===== config.mk =====
export PLATFORM = asap7
export DESIGN_NAME = seg7_scan_driver
export DESIGN_NICKNAME = d
export VERILOG_FILES = /design/src/rtl/seg7_pkg.sv /design/src/rtl/seg7_hex_decode.sv /design/src/rtl/seg7_scan_driver.sv
export SDC_FILE = /design/constraint.sdc
export NUM_CORES = 1
export LEC_CHECK = 0
export ABC_CLOCK_PERIOD_IN_PS = 350
export CAP_MARGIN = 20
export CORE_ASPECT_RATIO = 0.9
export CORE_MARGIN = 1
export CORE_UTILIZATION = 45
export CORNER = TC
export CTS_BUF_LIST = BUFx16f_ASAP7_75t_R
export DETAILED_ROUTE_END_ITERATION = 7
export DONT_BUFFER_PORTS = 1
export MAX_ROUTING_LAYER = M5
export SLEW_MARGIN = 0
export SYNTH_ARGS = -nofsm -noshare
export SYNTH_HDL_FRONTEND = slang
export SYNTH_HIERARCHICAL = 1
export SYNTH_MINIMUM_KEEP_SIZE = 0
export SYNTH_SLANG_ARGS = --single-unit

===== constraint.sdc =====
# times in ps, capacitances in fF
create_clock -name clk -period 350 [get_ports clk]
set_input_delay 35 -clock clk [delete_from_list [all_inputs] [get_ports clk]]
set_output_delay 35 -clock clk [all_outputs]
set_load 1 [all_outputs]

===== src/rtl/seg7_pkg.sv =====
// rtl/seg7_pkg.sv - shared seven-segment constants and hex decode helper
package seg7_pkg;

    // All segments off, active-low gfedcba
    localparam logic [6:0] SEG_BLANK = 7'h7F;

    // Active-low gfedcba patterns, entry 15 (F) first down to entry 0
    localparam logic [15:0][6:0] HEX_SEG_TABLE = {
        7'h0E, 7'h06, 7'h21, 7'h46,
        7'h03, 7'h08, 7'h18, 7'h00,
        7'h78, 7'h02, 7'h12, 7'h19,
        7'h30, 7'h24, 7'h79, 7'h40
    };

    function automatic logic [6:0] hex_to_seg(input logic [3:0] nibble);
        return HEX_SEG_TABLE[nibble];
    endfunction

endpackage


===== src/rtl/seg7_hex_decode.sv =====
// rtl/seg7_hex_decode.sv - combinational hex nibble to active-low segment decoder
module seg7_hex_decode
    import seg7_pkg::*;
(
    input  logic [3:0] nibble,
    output logic [6:0] seg_n
);

    // Pure table lookup so any display user can share it
    always_comb begin
        seg_n = hex_to_seg(nibble);
    end

endmodule


===== src/rtl/seg7_scan_driver.sv =====
// rtl/seg7_scan_driver.sv - multiplexed N-digit seven-segment scan driver
module seg7_scan_driver
    import seg7_pkg::*;
#(
    parameter int NUM_DIGITS   = 4,
    parameter int REFRESH_DIV  = 50000,
    parameter int BLINK_CYCLES = 25000000
) (
    input  logic                    clk,
    input  logic                    rst_n,
    input  logic                    load,
    input  logic [4*NUM_DIGITS-1:0] value,
    input  logic [NUM_DIGITS-1:0]   dp,
    input  logic [NUM_DIGITS-1:0]   blank_mask,
    input  logic                    lz_en,
    input  logic                    blink_en,
    output logic [6:0]              seg_n,
    output logic                    dp_n,
    output logic [NUM_DIGITS-1:0]   dig_n,
    output logic                    frame_done
);

    localparam int RW = (REFRESH_DIV  > 1) ? $clog2(REFRESH_DIV)  : 1;
    localparam int IW = (NUM_DIGITS   > 1) ? $clog2(NUM_DIGITS)   : 1;
    localparam int BW = (BLINK_CYCLES > 1) ? $clog2(BLINK_CYCLES) : 1;

    localparam logic [RW-1:0] REFRESH_LAST = RW'(REFRESH_DIV - 1);
    localparam logic [IW-1:0] INDEX_LAST   = IW'(NUM_DIGITS - 1);
    localparam logic [BW-1:0] BLINK_LAST   = BW'(BLINK_CYCLES - 1);

    logic [RW-1:0]             refresh_cnt;
    logic [IW-1:0]             idx;
    logic [BW-1:0]             blink_cnt;
    logic                      blink_phase;
    logic [4*NUM_DIGITS-1:0]   shadow_val;
    logic [NUM_DIGITS-1:0]     shadow_dp;
    logic                      pending;
    logic [4*NUM_DIGITS-1:0]   active_val;
    logic [NUM_DIGITS-1:0]     active_dp;

    logic                      refresh_tc;
    logic                      frame_wrap;
    logic [NUM_DIGITS-1:0]     upper_zero;
    logic                      zero_run;
    logic [3:0]                cur_nibble;
    logic                      cur_dp;
    logic                      cur_mask;
    logic                      cur_upper_zero;
    logic [NUM_DIGITS-1:0]     onehot;
    logic [6:0]                cur_seg;
    logic                      dark;

    assign refresh_tc = (refresh_cnt == REFRESH_LAST);
    assign frame_wrap = refresh_tc && (idx == INDEX_LAST);

    // Dwell counter: how long the current digit stays driven
    always_ff @(posedge clk) begin
        if (!rst_n) begin
            refresh_cnt <= '0;
        end else if (refresh_tc) begin
            refresh_cnt <= '0;
        end else begin
            refresh_cnt <= refresh_cnt + RW'(1);
        end
    end

    // Digit index advances at each dwell terminal count, wrapping after the last digit
    always_ff @(posedge clk) begin
        if (!rst_n) begin
            idx <= '0;
        end else if (refresh_tc) begin
            if (idx == INDEX_LAST) begin
                idx <= '0;
            end else begin
                idx <= idx + IW'(1);
            end
        end
    end

    // Shadow/active pair: new values only reach the display at a frame boundary
    always_ff @(posedge clk) begin
        if (!rst_n) begin
            shadow_val <= '0;
            shadow_dp  <= '0;
            pending    <= 1'b0;
            active_val <= '0;
            active_dp  <= '0;
        end else if (frame_wrap) begin
            pending <= 1'b0;
            if (load) begin
                active_val <= value;
                active_dp  <= dp;
            end else if (pending) begin
                active_val <= shadow_val;
                active_dp  <= shadow_dp;
            end
        end else if (load) begin
            shadow_val <= value;
            shadow_dp  <= dp;
            pending    <= 1'b1;
        end
    end

    // Blink timer only runs while blinking is requested; phase 1 means dark
    always_ff @(posedge clk) begin
        if (!rst_n || !blink_en) begin
            blink_cnt   <= '0;
            blink_phase <= 1'b0;
        end else if (blink_cnt == BLINK_LAST) begin
            blink_cnt   <= '0;
            blink_phase <= ~blink_phase;
        end else begin
            blink_cnt <= blink_cnt + BW'(1);
        end
    end

    // upper_zero[i]: active nibbles i..top are all zero (walks down from the top digit)
    always_comb begin
        upper_zero = '0;
        zero_run   = 1'b1;
        for (int i = NUM_DIGITS - 1; i >= 0; i--) begin
            zero_run      = zero_run && (active_val[4*i +: 4] == 4'h0);
            upper_zero[i] = zero_run;
        end
    end

    // Pick out everything belonging to the digit currently being scanned
    always_comb begin
        cur_nibble     = 4'h0;
        cur_dp         = 1'b0;
        cur_mask       = 1'b0;
        cur_upper_zero = 1'b0;
        onehot         = '0;
        for (int i = 0; i < NUM_DIGITS; i++) begin
            if (idx == IW'(i)) begin
                cur_nibble     = active_val[4*i +: 4];
                cur_dp         = active_dp[i];
                cur_mask       = blank_mask[i];
                cur_upper_zero = upper_zero[i];
                onehot[i]      = 1'b1;
            end
        end
    end

    seg7_hex_decode u_decode (
        .nibble (cur_nibble),
        .seg_n  (cur_seg)
    );

    // Digit 0 is never leading-zero suppressed so a zero value still shows "0"
    always_comb begin
        dark = cur_mask
            || (blink_en && blink_phase)
            || (lz_en && (idx != '0) && cur_upper_zero);
    end

    // Registered pin drive; a dark digit keeps its enable but lights nothing
    always_ff @(posedge clk) begin
        if (!rst_n) begin
            seg_n      <= SEG_BLANK;
            dp_n       <= 1'b1;
            dig_n      <= '1;
            frame_done <= 1'b0;
        end else begin
            seg_n      <= dark ? SEG_BLANK : cur_seg;
            dp_n       <= dark || !cur_dp;
            dig_n      <= ~onehot;
            frame_done <= frame_wrap;
        end
    end

endmodule


# == Yosys cells after proc, flatten, opt, wreduce, memory -nomap -nowiden ==
# Memory sizes are Yosys's and may differ from the RTL's. A register that Yosys moved wholly into a read port is not among the register bits.
# Index checks and enable logic that the tools add are counted.
# word_totals
regBits,91
mem_bits_ro,112
out_inout_bits,13
wordCells,77
n_memories,1
# op_classes
addsub,3
n_eq_ne,5
muxes,25
bitwise,4
reduce_logical,27
# memory_table
name,depth,width,rd,rd_clocked_by_memory_dff,wr,line_no,rtl
(no name shown),16,7,1,1,0,seg7_pkg.sv:16,return HEX_SEG_TABLE[nibble];
# ops
cell,count
$mux 16,2
$add 25x1->25 const B,1
$eq 25x25->1 const B,1
$mux 4,6
$add 16x1->16 const B,1
$eq 16x16->1 const B,1
$logic_not 4->1,4
$mux 1,16
$reduce_or 2->1,4
$logic_and 1x1->1,7
$eq 2x2->1 const B,2
$logic_or 1x1->1,4
$not 4->4,1
$reduce_and 2->1,2
$reduce_bool 2->1,2
$logic_not 1->1,3
$not 1->1,3
$add 2x1->2 const B,1
$eq 2x1->1 const B,1
$logic_not 2->1,1
$mux 2,1

# == Depth between registers and ports, before layout ==
# Gate-level depths: netlist of the first run.
# logic_depth
word_depth,11
depth_mapped,10
depth_no_buf,8

# == Modules after synthesis ==
# Netlist of the first run, hierarchy kept.
# modules_own_cells
mod,instances,cells_each,area_each_um2,seq_area_each_um2
seg7_scan_driver,1,470,63.204,28.577
seg7_hex_decode,1,35,3.383,0.000

# == Worst setup path before layout of the first run ==
# Ideal clock, no wire load.
# synth_path
path_type,flip-flop to flip-flop
from,reg idx[0]
to,reg seg_n[6]
arrival_time_ps,317.9
slack_ps,15.0
path_stages_with_launch,11
path_buffers,2
cell_sequence,DFFHQNx1 -> BUFx2 -> BUFx2 -> AND2x2 -> AOI21x1 -> AO21x1 -> INVx1 -> AND2x2 -> AND3x1 -> AO21x1 -> OR2x2
# synth_lines
element,line_no,rtl
start: declaration,seg7_scan_driver.sv:32,logic [IW-1:0] idx;
start signal: assignment,seg7_scan_driver.sv:75,idx <= idx + IW'(1);
$logic_not 2->1,seg7_scan_driver.sv:135,if (idx == IW'(i)) begin
$mux 4 (3 in a row),seg7_scan_driver.sv:135,
$mux 4 *,seg7_scan_driver.sv:135,
via cur_nibble[3],seg7_scan_driver.sv:45,logic [3:0] cur_nibble;
end: declaration,seg7_scan_driver.sv:17,"output logic [6:0] seg_n,"
# The timed path passes the listed nets; every way through them passes the cells marked *.
# A chain may end at the register's enable or synchronous reset.

# == Worst setup path in the final report of the first run ==
# layout_path
from,reg idx[0]
to,reg seg_n[0]
# The elaborated chain is that of the path after synthesis.

==> metrics.cfg, run 1 <==
[outcome]
outcome = finished clean

[clock_tree]
cts_tree = done
clk_path_buf_depth = 2
numClockSinks = 98
cts_buffers = 9
clk_pin_slew_ps = 12
htreeDepth = 3
cts_resized = 0
ctsRootBufferMaster = BUFx16f
clkLatencyLatePin_ps = 49

[floorplanning]
ios = 42
initial_core_util_pct = 46.08
dieWidth_um = 14.82
rows = 42
dieArea_um2 = 200.7
die_h_um = 13.54
core_um2 = 144.5

[setup_path]
crit_path_start_kind = flop
r2r_start = idx[0]
critPathMaxFanout = 14
r2r-end = seg_n[0]
crit_chain = BUFx6f > OR2x2 > OAI21x1 > AO21x1 > INVx4 > OA211x2 > AO32x1 > AO21x2 > OR2x2
crit_required_ps = 392
rrSetupSlack_ps = 19
worstPathArrival_ps = 372
crit_path_max_incr_delay_ps = 71
end_kind = flop
slowest_stage = DFFHQNx1
crit_type = flop to flop
reg2regPathDepth = 9
cpMostUsedCell = OR2x2

[cells_and_area]
antennaDiodeCount = 0
drive_gt1_share_pct = 32.43
final_area_um2 = 72.64
syn_to_final_growth_pct = 9.087
finalNetCount = 542
fin_cells = 602

[hold_path]
hold_depth = 1
min_to = shadow_dp[0]
worstHoldStart = dp[0]
hold_path_class = input port to flop

[detailed_routing]
wl_m4_um = 74
via_per_inst = 6.957
dr.pass1.iters = 3
totalWireLength_mm = 1.107
wl_m2_um = 534
avgRoutedWirePerCell_um = 1.839
drtAntennaViolNets = 0
wl_m3_um = 471
via_count = 4188
drt_iter0_markers = 82
drc = 0

[sta]
post-route-period-util_pct = 94.52
hold_violations = 0
fin_setup_tns_ps = 0
rsz0062_at_grt = false
maxSlewHeadroom_pct = 68.37
worst_hold_slack_ps = 1.865
maxSlewViolCount = 0
clock_skew_ps = 4.983
setup_viol = 0
fmax_ghz = 3.023
worst_pin_slew_ps = 101.2
fin_crit_ps = 330.8

[place]
dp_cells = 577
place_area_um2 = 68.39
io_buffer_count = 0
dp_hpwl_um = 759.7
gp_congestion = 0.5797

[global_routing]
grt_pass1_wl_mm = 1.830
busiest_layer = M2
overflow = 0
grt_max_degree = 43
m4_usage_pct = 2.830
grt_use_total_pct = 9.091
m3_usage_pct = 12.10
grt_pass1_vias = 3894
m2_usage_pct = 17.26

[logic_synthesis]
synth_xor_area_share_pct = 3.131
netlist_area_um2 = 66.59
synth_nets = 534
yosys.area_share.simple_pct = 30.33
synth_compound_area_share_pct = 17.69
synth_seq_cells = 98
synth.yosys.seq_area_share_pct = 42.92
yosysWarnings = 33
synth_fa_ha_area_share_pct = 0.2190
synth_cell_type_count = 32
synth_area_per_cell_um2 = 0.1319
synth_comb_area_leader = simple AND/OR/NAND/NOR gates
synthCells = 505

[power]
sw_frac_of_total_pct = 21.43
p_clk_share_pct = 46.6
combPwrFrac_pct = 4.5
p_total_uw = 710.9
switching_power_uw = 152.3
p_int_uw = 558.5
p_leak_nw = 70.08
p_seq_share_pct = 48.9
powerDensity_nw_per_um2 = 9787
vdd_drop_max_v = 0.003657

[run]
drv_cap = 0

how the worst max path moves through the flow:
stage | from | endpoint | slack (ps) | depth (start not counted)
final | idx[0] | seg_n[0] | 19 | 9
after global routing | idx[0] | seg_n[0] | 9 | 9
after CTS | idx[0] | seg_n[0] | 22 | 9
after detailed placement | idx[0] | seg_n[6] | 23 | 9
after global placement | idx[0] | seg_n[6] | 27 | 9
after floorplan | idx[0] | seg_n[6] | 15 | 10
power groups by stage:
stage                     Clock (mW)  Sequential [mW]  Combinational [mW]
after floorplan                    0            0.356              0.0284
after global placement             0            0.356              0.0289
after detailed placement           0            0.356              0.0290
after CTS                      0.336            0.347              0.0319
after global routing           0.347            0.347              0.0341
final                          0.332            0.347              0.0320
layer usage:
metal  vias to the layer above  part of all wire, %
M4                          26                  6.7
M2                        2279                   48
M6                           0                    0
M7                           -                    0
M1                        1749                    -
M3                         134                   43
M5                           0                  2.4
sequential cells by signal, summed over array words and instances (netlist names):
signal	count
dig_n	4
pending	1
blink_phase	1
shadow_val	16
blink_cnt	25
active_dp	4
dp_n	1
shadow_dp	4
refresh_cnt	16
idx	2
frame_done	1
active_val	16
seg_n	7
stage by stage:
stage | util (%) | setup WS, ps
3_3_place_gp | 47.33 | 27.30
2_1_floorplan | - | 15.01
4_1_cts | 50.16 | 21.58
6_report | 50.26 | 19.20
5_1_grt | 50.26 | 8.533
3_5_place_dp | 47.33 | 23.11
layout make-up:
type / count / area, µm²
inverter: 34 / 1.589
clock inverter: 6 / 0.3791
tap: 84 / 2.449
fill: 738 / 71.88
sequential: 98 / 28.58
multi-input combinational: 345 / 34.20
timing repair buffer: 25 / 2.231
clock buffer: 10 / 3.208
synthesized netlist by cell type:
master / number / area share, %
OR3x1: 25 / 3.3
INVx4: 1 / 0.13
OAI21x1: 12 / 2.1
AND2x2: 20 / 2.6
AND4x1: 4 / 0.61
AND3x1: 35 / 4.6
OR5x1: 3 / 0.53
AO21x2: 1 / 0.15
BUFx3: 2 / 0.26
AO221x2: 1 / 0.24
AOI21x1: 3 / 0.53
OA211x2: 46 / 8.1
XNOR2x2: 5 / 1.2
AO22x1: 1 / 0.20
DFFHQNx1: 98 / 43
XOR2x2: 8 / 1.9
BUFx6f: 2 / 0.44
AO32x1: 2 / 0.35
AO31x2: 1 / 0.35
AND2x4: 1 / 0.22
MAJx3: 1 / 0.22
INVx5: 1 / 0.15
BUFx2: 24 / 2.6
AND5x1: 5 / 0.88
NAND2x1: 70 / 9.2
INVx1: 32 / 2.1
AO21x1: 15 / 2.0
OR4x1: 11 / 1.7
OA21x2: 23 / 3.5
OR2x2: 20 / 2.6
AO221x1: 1 / 0.22
NOR2x1: 31 / 4.1
placed cells by master (no fill, tap or decap), drive strengths merged:
cell type,instances
DFFHQN,98
BUF,35
AND2,21
OA21,23
AND3,35
AND5,5
XOR2,8
AO32,2
OR2,20
NOR2,31
AO21,16
AOI21,3
XNOR2,5
OR5,3
OAI21,12
OR3,25
MAJ,1
OR4,11
AO221,2
OA211,46
AO22,1
AND4,4
AO31,1
NAND2,70
INV,40
logic make-up after synthesis:
family	after synthesis
adder cells (fa/ha/maj)	1
buffers and inverters	62
AO/OA/AOI/OAI	106
XOR/XNOR	13
flip-flops	98
AND/OR/NAND/NOR	225
critical path, delay by kind of cell, from the launching register on:
family                 cells  cell delay [ps]
and+or+nand+nor            2               49
AOI/OAI and AO/OA          5              149
buffers and inverters      2               53
DFF                        1               71
timing repair:
item | in CTS | in global routing
hold buffers | 7 | 2
setup buffers | 0 | 0
hold endpoints to repair | 32 | 2
(Power assumes the default switching activity.)
==> run 2: changes to the inputs <==
- ABC_CLOCK_PERIOD_IN_PS: 350 -> 310
- HOLD_SLACK_MARGIN: not set -> 15.0
- clock period: 350 -> 310 ps (I/O delays scaled with it)
==> run 2 against run 1 <==
Setup slack got worse by 14 ps. Hold slack improved by 17 ps. Flip-flop and latch count did not move. Via count rose by 9.2%. First-iteration DRC count fell by 37%. Global-route usage rose by 0.55 points. Largest power group unchanged. Clock power rose by 9.0%. Critical path depth fell by 1.
==> metrics.cfg, run 2 (synthesized netlist as in run 1, its figures left out) <==
[outcome]
outcome = finished clean

[sta]
maxSlewViolCount = 0  ; unchanged
finalWorstSetupSlack_ps = 5.394  ; -13.80 ps
worst_pin_slew_ps = 166.7  ; +65.54 ps
fin_setup_tns_ps = 0  ; unchanged
fmax_ghz = 3.283  ; +8.6%
fin_crit_ps = 304.6  ; -26.20 ps
clock_skew_ps = 6.868  ; +1.885 ps
rsz0062_at_grt = false
post-route-period-util_pct = 98.26  ; +3.7 points
hold_violations = 0  ; unchanged
setup_viol = 0  ; unchanged
maxSlewHeadroom_pct = 47.89  ; -20 points

[global_routing]
grt_max_degree = 49  ; +14%
grt_pass1_vias = 4250  ; +9.1%
grt_use_total_pct = 9.644  ; +0.55 points
grt_pass1_wl_mm = 1.947  ; +6.4%
overflow = 0  ; unchanged

[clock_tree]
clkLatencyLatePin_ps = 51  ; +2 ps
ctsRootBufferMaster = BUFx16f
cts_tree = done
clk_path_buf_depth = 2  ; unchanged
clk_pin_slew_ps = 13  ; about the same
cts_buffers = 9  ; unchanged
htreeDepth = 3  ; unchanged
numClockSinks = 98  ; unchanged

[floorplanning]
die_h_um = 13.54  ; unchanged
rows = 42  ; unchanged
dieWidth_um = 14.82  ; unchanged
dieArea_um2 = 200.7  ; unchanged
core_um2 = 144.5  ; unchanged
initial_core_util_pct = 46.08  ; unchanged
ios = 42  ; unchanged

[setup_path]
crit_required_ps = 352  ; -40 ps
crit_type = flop to flop
critPathMaxFanout = 7  ; -7
slowest_stage = DFFHQNx1
crit_path_max_incr_delay_ps = 72  ; +2 ps
end_kind = flop
reg2regPathDepth = 8  ; -1
crit_path_start_kind = flop
rrSetupSlack_ps = 5  ; -14 ps
worstPathArrival_ps = 347  ; -26 ps
crit_chain = BUFx6f > NAND2x1 > OA211x2 > AO21x2 > OA211x2 > AO32x1 > AO21x2 > OR2x2

[cells_and_area]
layout_commonest_cell = DFFHQNx1
syn_to_final_growth_pct = 16.55
antennaDiodeCount = 0  ; unchanged
finalNetCount = 602  ; +11%
largest_register = blink_cnt
mostFrequentLayoutCells = 98 x DFFHQNx1, 70 x NAND2x1, 46 x OA211x2
largest_reg_flops = 25  ; unchanged
fillers = 725  ; -1.8%
drive_gt1_share_pct = 40.48  ; +8.1 points
multi_input_comb_area_um2 = 34.25  ; +0.13%
seq_area_um2 = 28.58  ; unchanged

[detailed_routing]
drt_iter0_markers = 52  ; -37%
drtAntennaViolNets = 0  ; unchanged
via_per_inst = 6.908  ; -0.70%
avgRoutedWirePerCell_um = 1.782  ; -3.1%
drc = 0  ; unchanged
dr.pass1.iters = 2  ; -1
via_count = 4573  ; +9.2%
totalWireLength_mm = 1.180  ; +6.6%

[power]
switching_power_uw = 181.3  ; +19%
p_int_uw = 618.9  ; +11%
p_seq_share_pct = 48.9  ; about the same
powerDensity_nw_per_um2 = 10310  ; +5.4%
vdd_drop_max_v = 0.003891  ; +6.4%
p_clk_share_pct = 45.2  ; -1.4 points
combPwrFrac_pct = 5.9  ; +1.4 points
sw_frac_of_total_pct = 22.66  ; +1.2 points
p_leak_nw = 78.53  ; +12%

[place]
post-place-ws_ps = 6.019  ; -17.09 ps
dp_hpwl_um = 793.4  ; +4.4%
gp_congestion = 0.5754  ; -0.74%
io_buffer_count = 0  ; unchanged

[run]
drv_cap = 0  ; unchanged

[hold_path]
hold_path_class = input port to flop
hold_depth = 2  ; +1

run 2: changes by cell type in the layout (fill, tap and decap cells not counted), moves of 2 or more:
cell and delta:
INVx1 -3, AO21x1 -3, AO21x2 +3, BUFx6f +5
BUFx3 +21, BUFx2 +34, INVx5 +2
run 2: repair_timing:
action,CTS,global route
setup buffers,0,4
endpoints found under the hold margin,49,0
resized for setup,0,4
hold buffers,43,0
setup endpoints to repair,0,4
run 2: path summary, 6_finish.rpt:
| check | from | to |
|---|---|---|
| worst min register to register | blink_cnt[22] | blink_cnt[22] |
| worst min-delay path | value[10] | active_val[10] |
| worst max-delay path | idx[0] | seg_n[0] |
| worst max register to register | idx[0] | seg_n[0] |
run 2: power by group through the flow:
stage / combinational, mW / sequential (mW) / clock (mW)
after floorplan: 0.0321 / 0.402 / 0
after global placement: 0.0342 / 0.401 / 0
after detailed placement: 0.0346 / 0.401 / 0
after CTS: 0.0469 / 0.392 / 0.367
after global routing: 0.0496 / 0.391 / 0.380
final: 0.0469 / 0.391 / 0.362
run 2: layout make-up:
type	instances	share of cell area (%)
multi-input cells	345	44.13
flip-flops and latches	98	36.82
repair buffers	85	9.374
clock buffers	9	3.720
well taps	84	3.156
inverters	34	2.085
clock inverters	7	0.7139
run 2: per-layer routing:
layer	wire [µm]	vias to the layer above	global-route usage, %
M7	0	-	-
M6	0	0	-
M5	28	0	1.961
M4	76	25	2.636
M3	516	162	13.38
M2	559	2517	18.28
M1	-	1869	-
run 2: critical path, delay by kind of cell, from the launching register on:
kind / cells / cell delay, ps
DFF: 1 / 72
AOI/OAI and AO/OA: 5 / 163
and+or+nand+nor: 2 / 30
buffers and inverters: 1 / 29
run 2: stage by stage:
step | cell area, µm² | utilization (%) | hold WS, ps | power, mW | cells
4_1_cts | 77.16 | 53.39 | 15.04 | 0.8055 | 658
3_5_place_dp | 70.58 | 48.84 | 34.51 | 0.4357 | 599
2_1_floorplan | 66.70 | - | 49.65 | 0.4337 | 505
5_1_grt | 77.61 | 53.70 | 17.27 | 0.8204 | 662
6_report | 77.61 | 53.70 | 18.50 | 0.8003 | 662
3_3_place_gp | 70.58 | 48.84 | 34.70 | 0.4352 | 599
==> run 3: changes to the inputs <==
- MAX_ROUTING_LAYER: M5 -> not set
==> run 3 against run 2 <==
Final area rose by 0.32%. Wire length fell by 2.3%. Clock-buffer cell count rose by 3. Hold slack got worse by 1.4 ps. Combinational power fell by 1%. Register-to-register slack barely moved. Clock skew fell by 2.4 ps. Power rose by 6.6%. First-iteration DRC count rose by 100%. Via count fell by 2.8%. Sequential power barely moved. Largest power group is now clock.
==> metrics.cfg, run 3 (synthesized netlist as in run 1, its figures left out) <==
[outcome]
outcome = finished clean

[floorplanning]
initial_core_util_pct = 46.08  ; unchanged
ios = 42  ; unchanged
dieWidth_um = 14.82  ; unchanged
die_h_um = 13.54  ; unchanged
core_um2 = 144.5  ; unchanged
rows = 42  ; unchanged
dieArea_um2 = 200.7  ; unchanged

[cells_and_area]
mostFrequentLayoutCells = 97 x DFFHQNx1, 70 x NAND2x1, 46 x OA211x2
syn_to_final_growth_pct = 16.93
finalNetCount = 598  ; -0.66%
layout_commonest_cell = DFFHQNx1
largest_reg_flops = 25  ; unchanged
antennaDiodeCount = 0  ; unchanged
drive_gt1_share_pct = 39.55  ; -0.94 points
largest_register = blink_cnt

[clock_tree]
clkLatencyLatePin_ps = 49  ; -2 ps
ctsRootBufferMaster = BUFx16f
cts_tree = done
cts_buffers = 9  ; unchanged
clk_pin_slew_ps = 13  ; about the same
htreeDepth = 3  ; unchanged
numClockSinks = 98  ; unchanged
clk_path_buf_depth = 2  ; unchanged
cts_setup_buffers = 0  ; unchanged

[sta]
worst_pin_slew_ps = 166.0  ; -0.7496 ps
fin_setup_tns_ps = 0  ; unchanged
clock_skew_ps = 4.503  ; -2.365 ps
fmax_ghz = 3.298  ; +0.47%
rsz0062_at_grt = false
finalWorstSetupSlack_ps = 6.804  ; +1.410 ps
fin_crit_ps = 303.2  ; -1.410 ps
setup_viol = 0  ; unchanged
maxSlewViolCount = 0  ; unchanged
post-route-period-util_pct = 97.81  ; -0.45 points
maxSlewHeadroom_pct = 48.13  ; +0.23 points
hold_violations = 0  ; unchanged

[setup_path]
worstPathArrival_ps = 345  ; -2 ps
crit_required_ps = 352  ; about the same
crit_type = flop to flop
end_kind = flop
critPathMaxFanout = 9  ; +2
crit_path_start_kind = flop

[global_routing]
grt_pass1_vias = 4084  ; -3.9%
grt_max_degree = 49  ; unchanged
overflow = 0  ; unchanged
grt_use_total_pct = 7.185  ; -2.5 points
grt_pass1_wl_mm = 1.896  ; -2.6%

[power]
powerDensity_nw_per_um2 = 10960  ; +6.2%
p_leak_nw = 78.81  ; +0.35%
vdd_drop_max_v = 0.004884  ; +26%

[detailed_routing]
avgRoutedWirePerCell_um = 1.752  ; -1.7%
drtAntennaViolNets = 0  ; unchanged
drt_iter0_markers = 105  ; +100%
via_per_inst = 6.758  ; -2.2%
dr.pass1.iters = 4  ; +2
totalWireLength_mm = 1.153  ; -2.3%
drc = 0  ; unchanged
via_count = 4447  ; -2.8%

[place]
io_buffer_count = 0  ; unchanged
gp_congestion = 0.5379  ; -6.5%
post-place-ws_ps = 6.770  ; +0.7514 ps
dp_hpwl_um = 785.9  ; -0.95%

[hold_path]
hold_path_class = input port to flop

[run]
drv_cap = 0  ; unchanged

-- run 3: changes by cell type in the layout (fill, tap and decap cells not counted), moves of 2 or more --
cell     before  now
BUFx16f       9   12
AO21x1       12   14
AO21x2        4    2
BUFx3        34   32
BUFx6f        8    6
INVx1        31   33
INVx5         3    1
-- run 3: critical path, stage by stage, from the launching register on --
cell and delay (ps):
DFFHQNx2 73, BUFx6f 31, NAND2x1 11, OA211x2 28, AO21x1 28, INVx5 12
OA211x2 35, AO32x1 30, AO21x2 25, OR2x2 22
-- run 3: area by class of cell --
type | count | area [µm²]
fill | 717 | 66.66
timing repair buffer | 81 | 6.940
clock buffer | 12 | 3.849
multi-input combinational | 345 | 34.22
tap | 84 | 2.449
sequential | 98 | 28.59
inverter | 34 | 1.604
clock inverter | 4 | 0.2041
-- run 3: path summary, 6_finish.rpt --
kind                  from       endpoint  slack (ps)  cells after the start
max                 idx[0]       seg_n[0]           7                      9
min                  rst_n        pending          17                      3
max reg2reg         idx[0]       seg_n[0]           7                      9
min reg2reg  blink_cnt[22]  blink_cnt[22]          54                      1
-- run 3: power breakdown --
part           leakage [nW]  total (mW)  switching (mW)  internal [mW]
combinational          50.8      0.0464          0.0219         0.0245
sequential             21.7       0.392         0.00604          0.385
clock                  6.29       0.415           0.148          0.267
-- run 3: routing by layer --
layer	share of wire [%]	wire length [µm]	track usage (%)
M2	49	564	18.49
M3	42	490	12.46
M4	6.2	71	2.520
M5	2.3	26	1.752
M6	0	0	0
M7	0	0	0
-- run 3: per-stage QoR --
stage	power, mW	instance area (µm²)	hold WS [ps]	utilization (%)	std cells
2_1_floorplan	0.4337	66.70	49.65	-	505
3_3_place_gp	0.4352	70.73	34.88	48.94	600
3_5_place_dp	0.4356	70.73	34.62	48.94	600
4_1_cts	0.8584	77.77	15.04	53.81	657
5_1_grt	0.8717	77.86	16.40	53.87	658
6_report	0.8530	77.86	17.13	53.87	658
-- run 3: repair_timing --
action / 4_1_cts / 5_1_grt
hold buffers: 41 / 1
hold endpoints to repair: 49 / 1
resized for setup: 0 / 1
setup endpoints to repair: 0 / 2
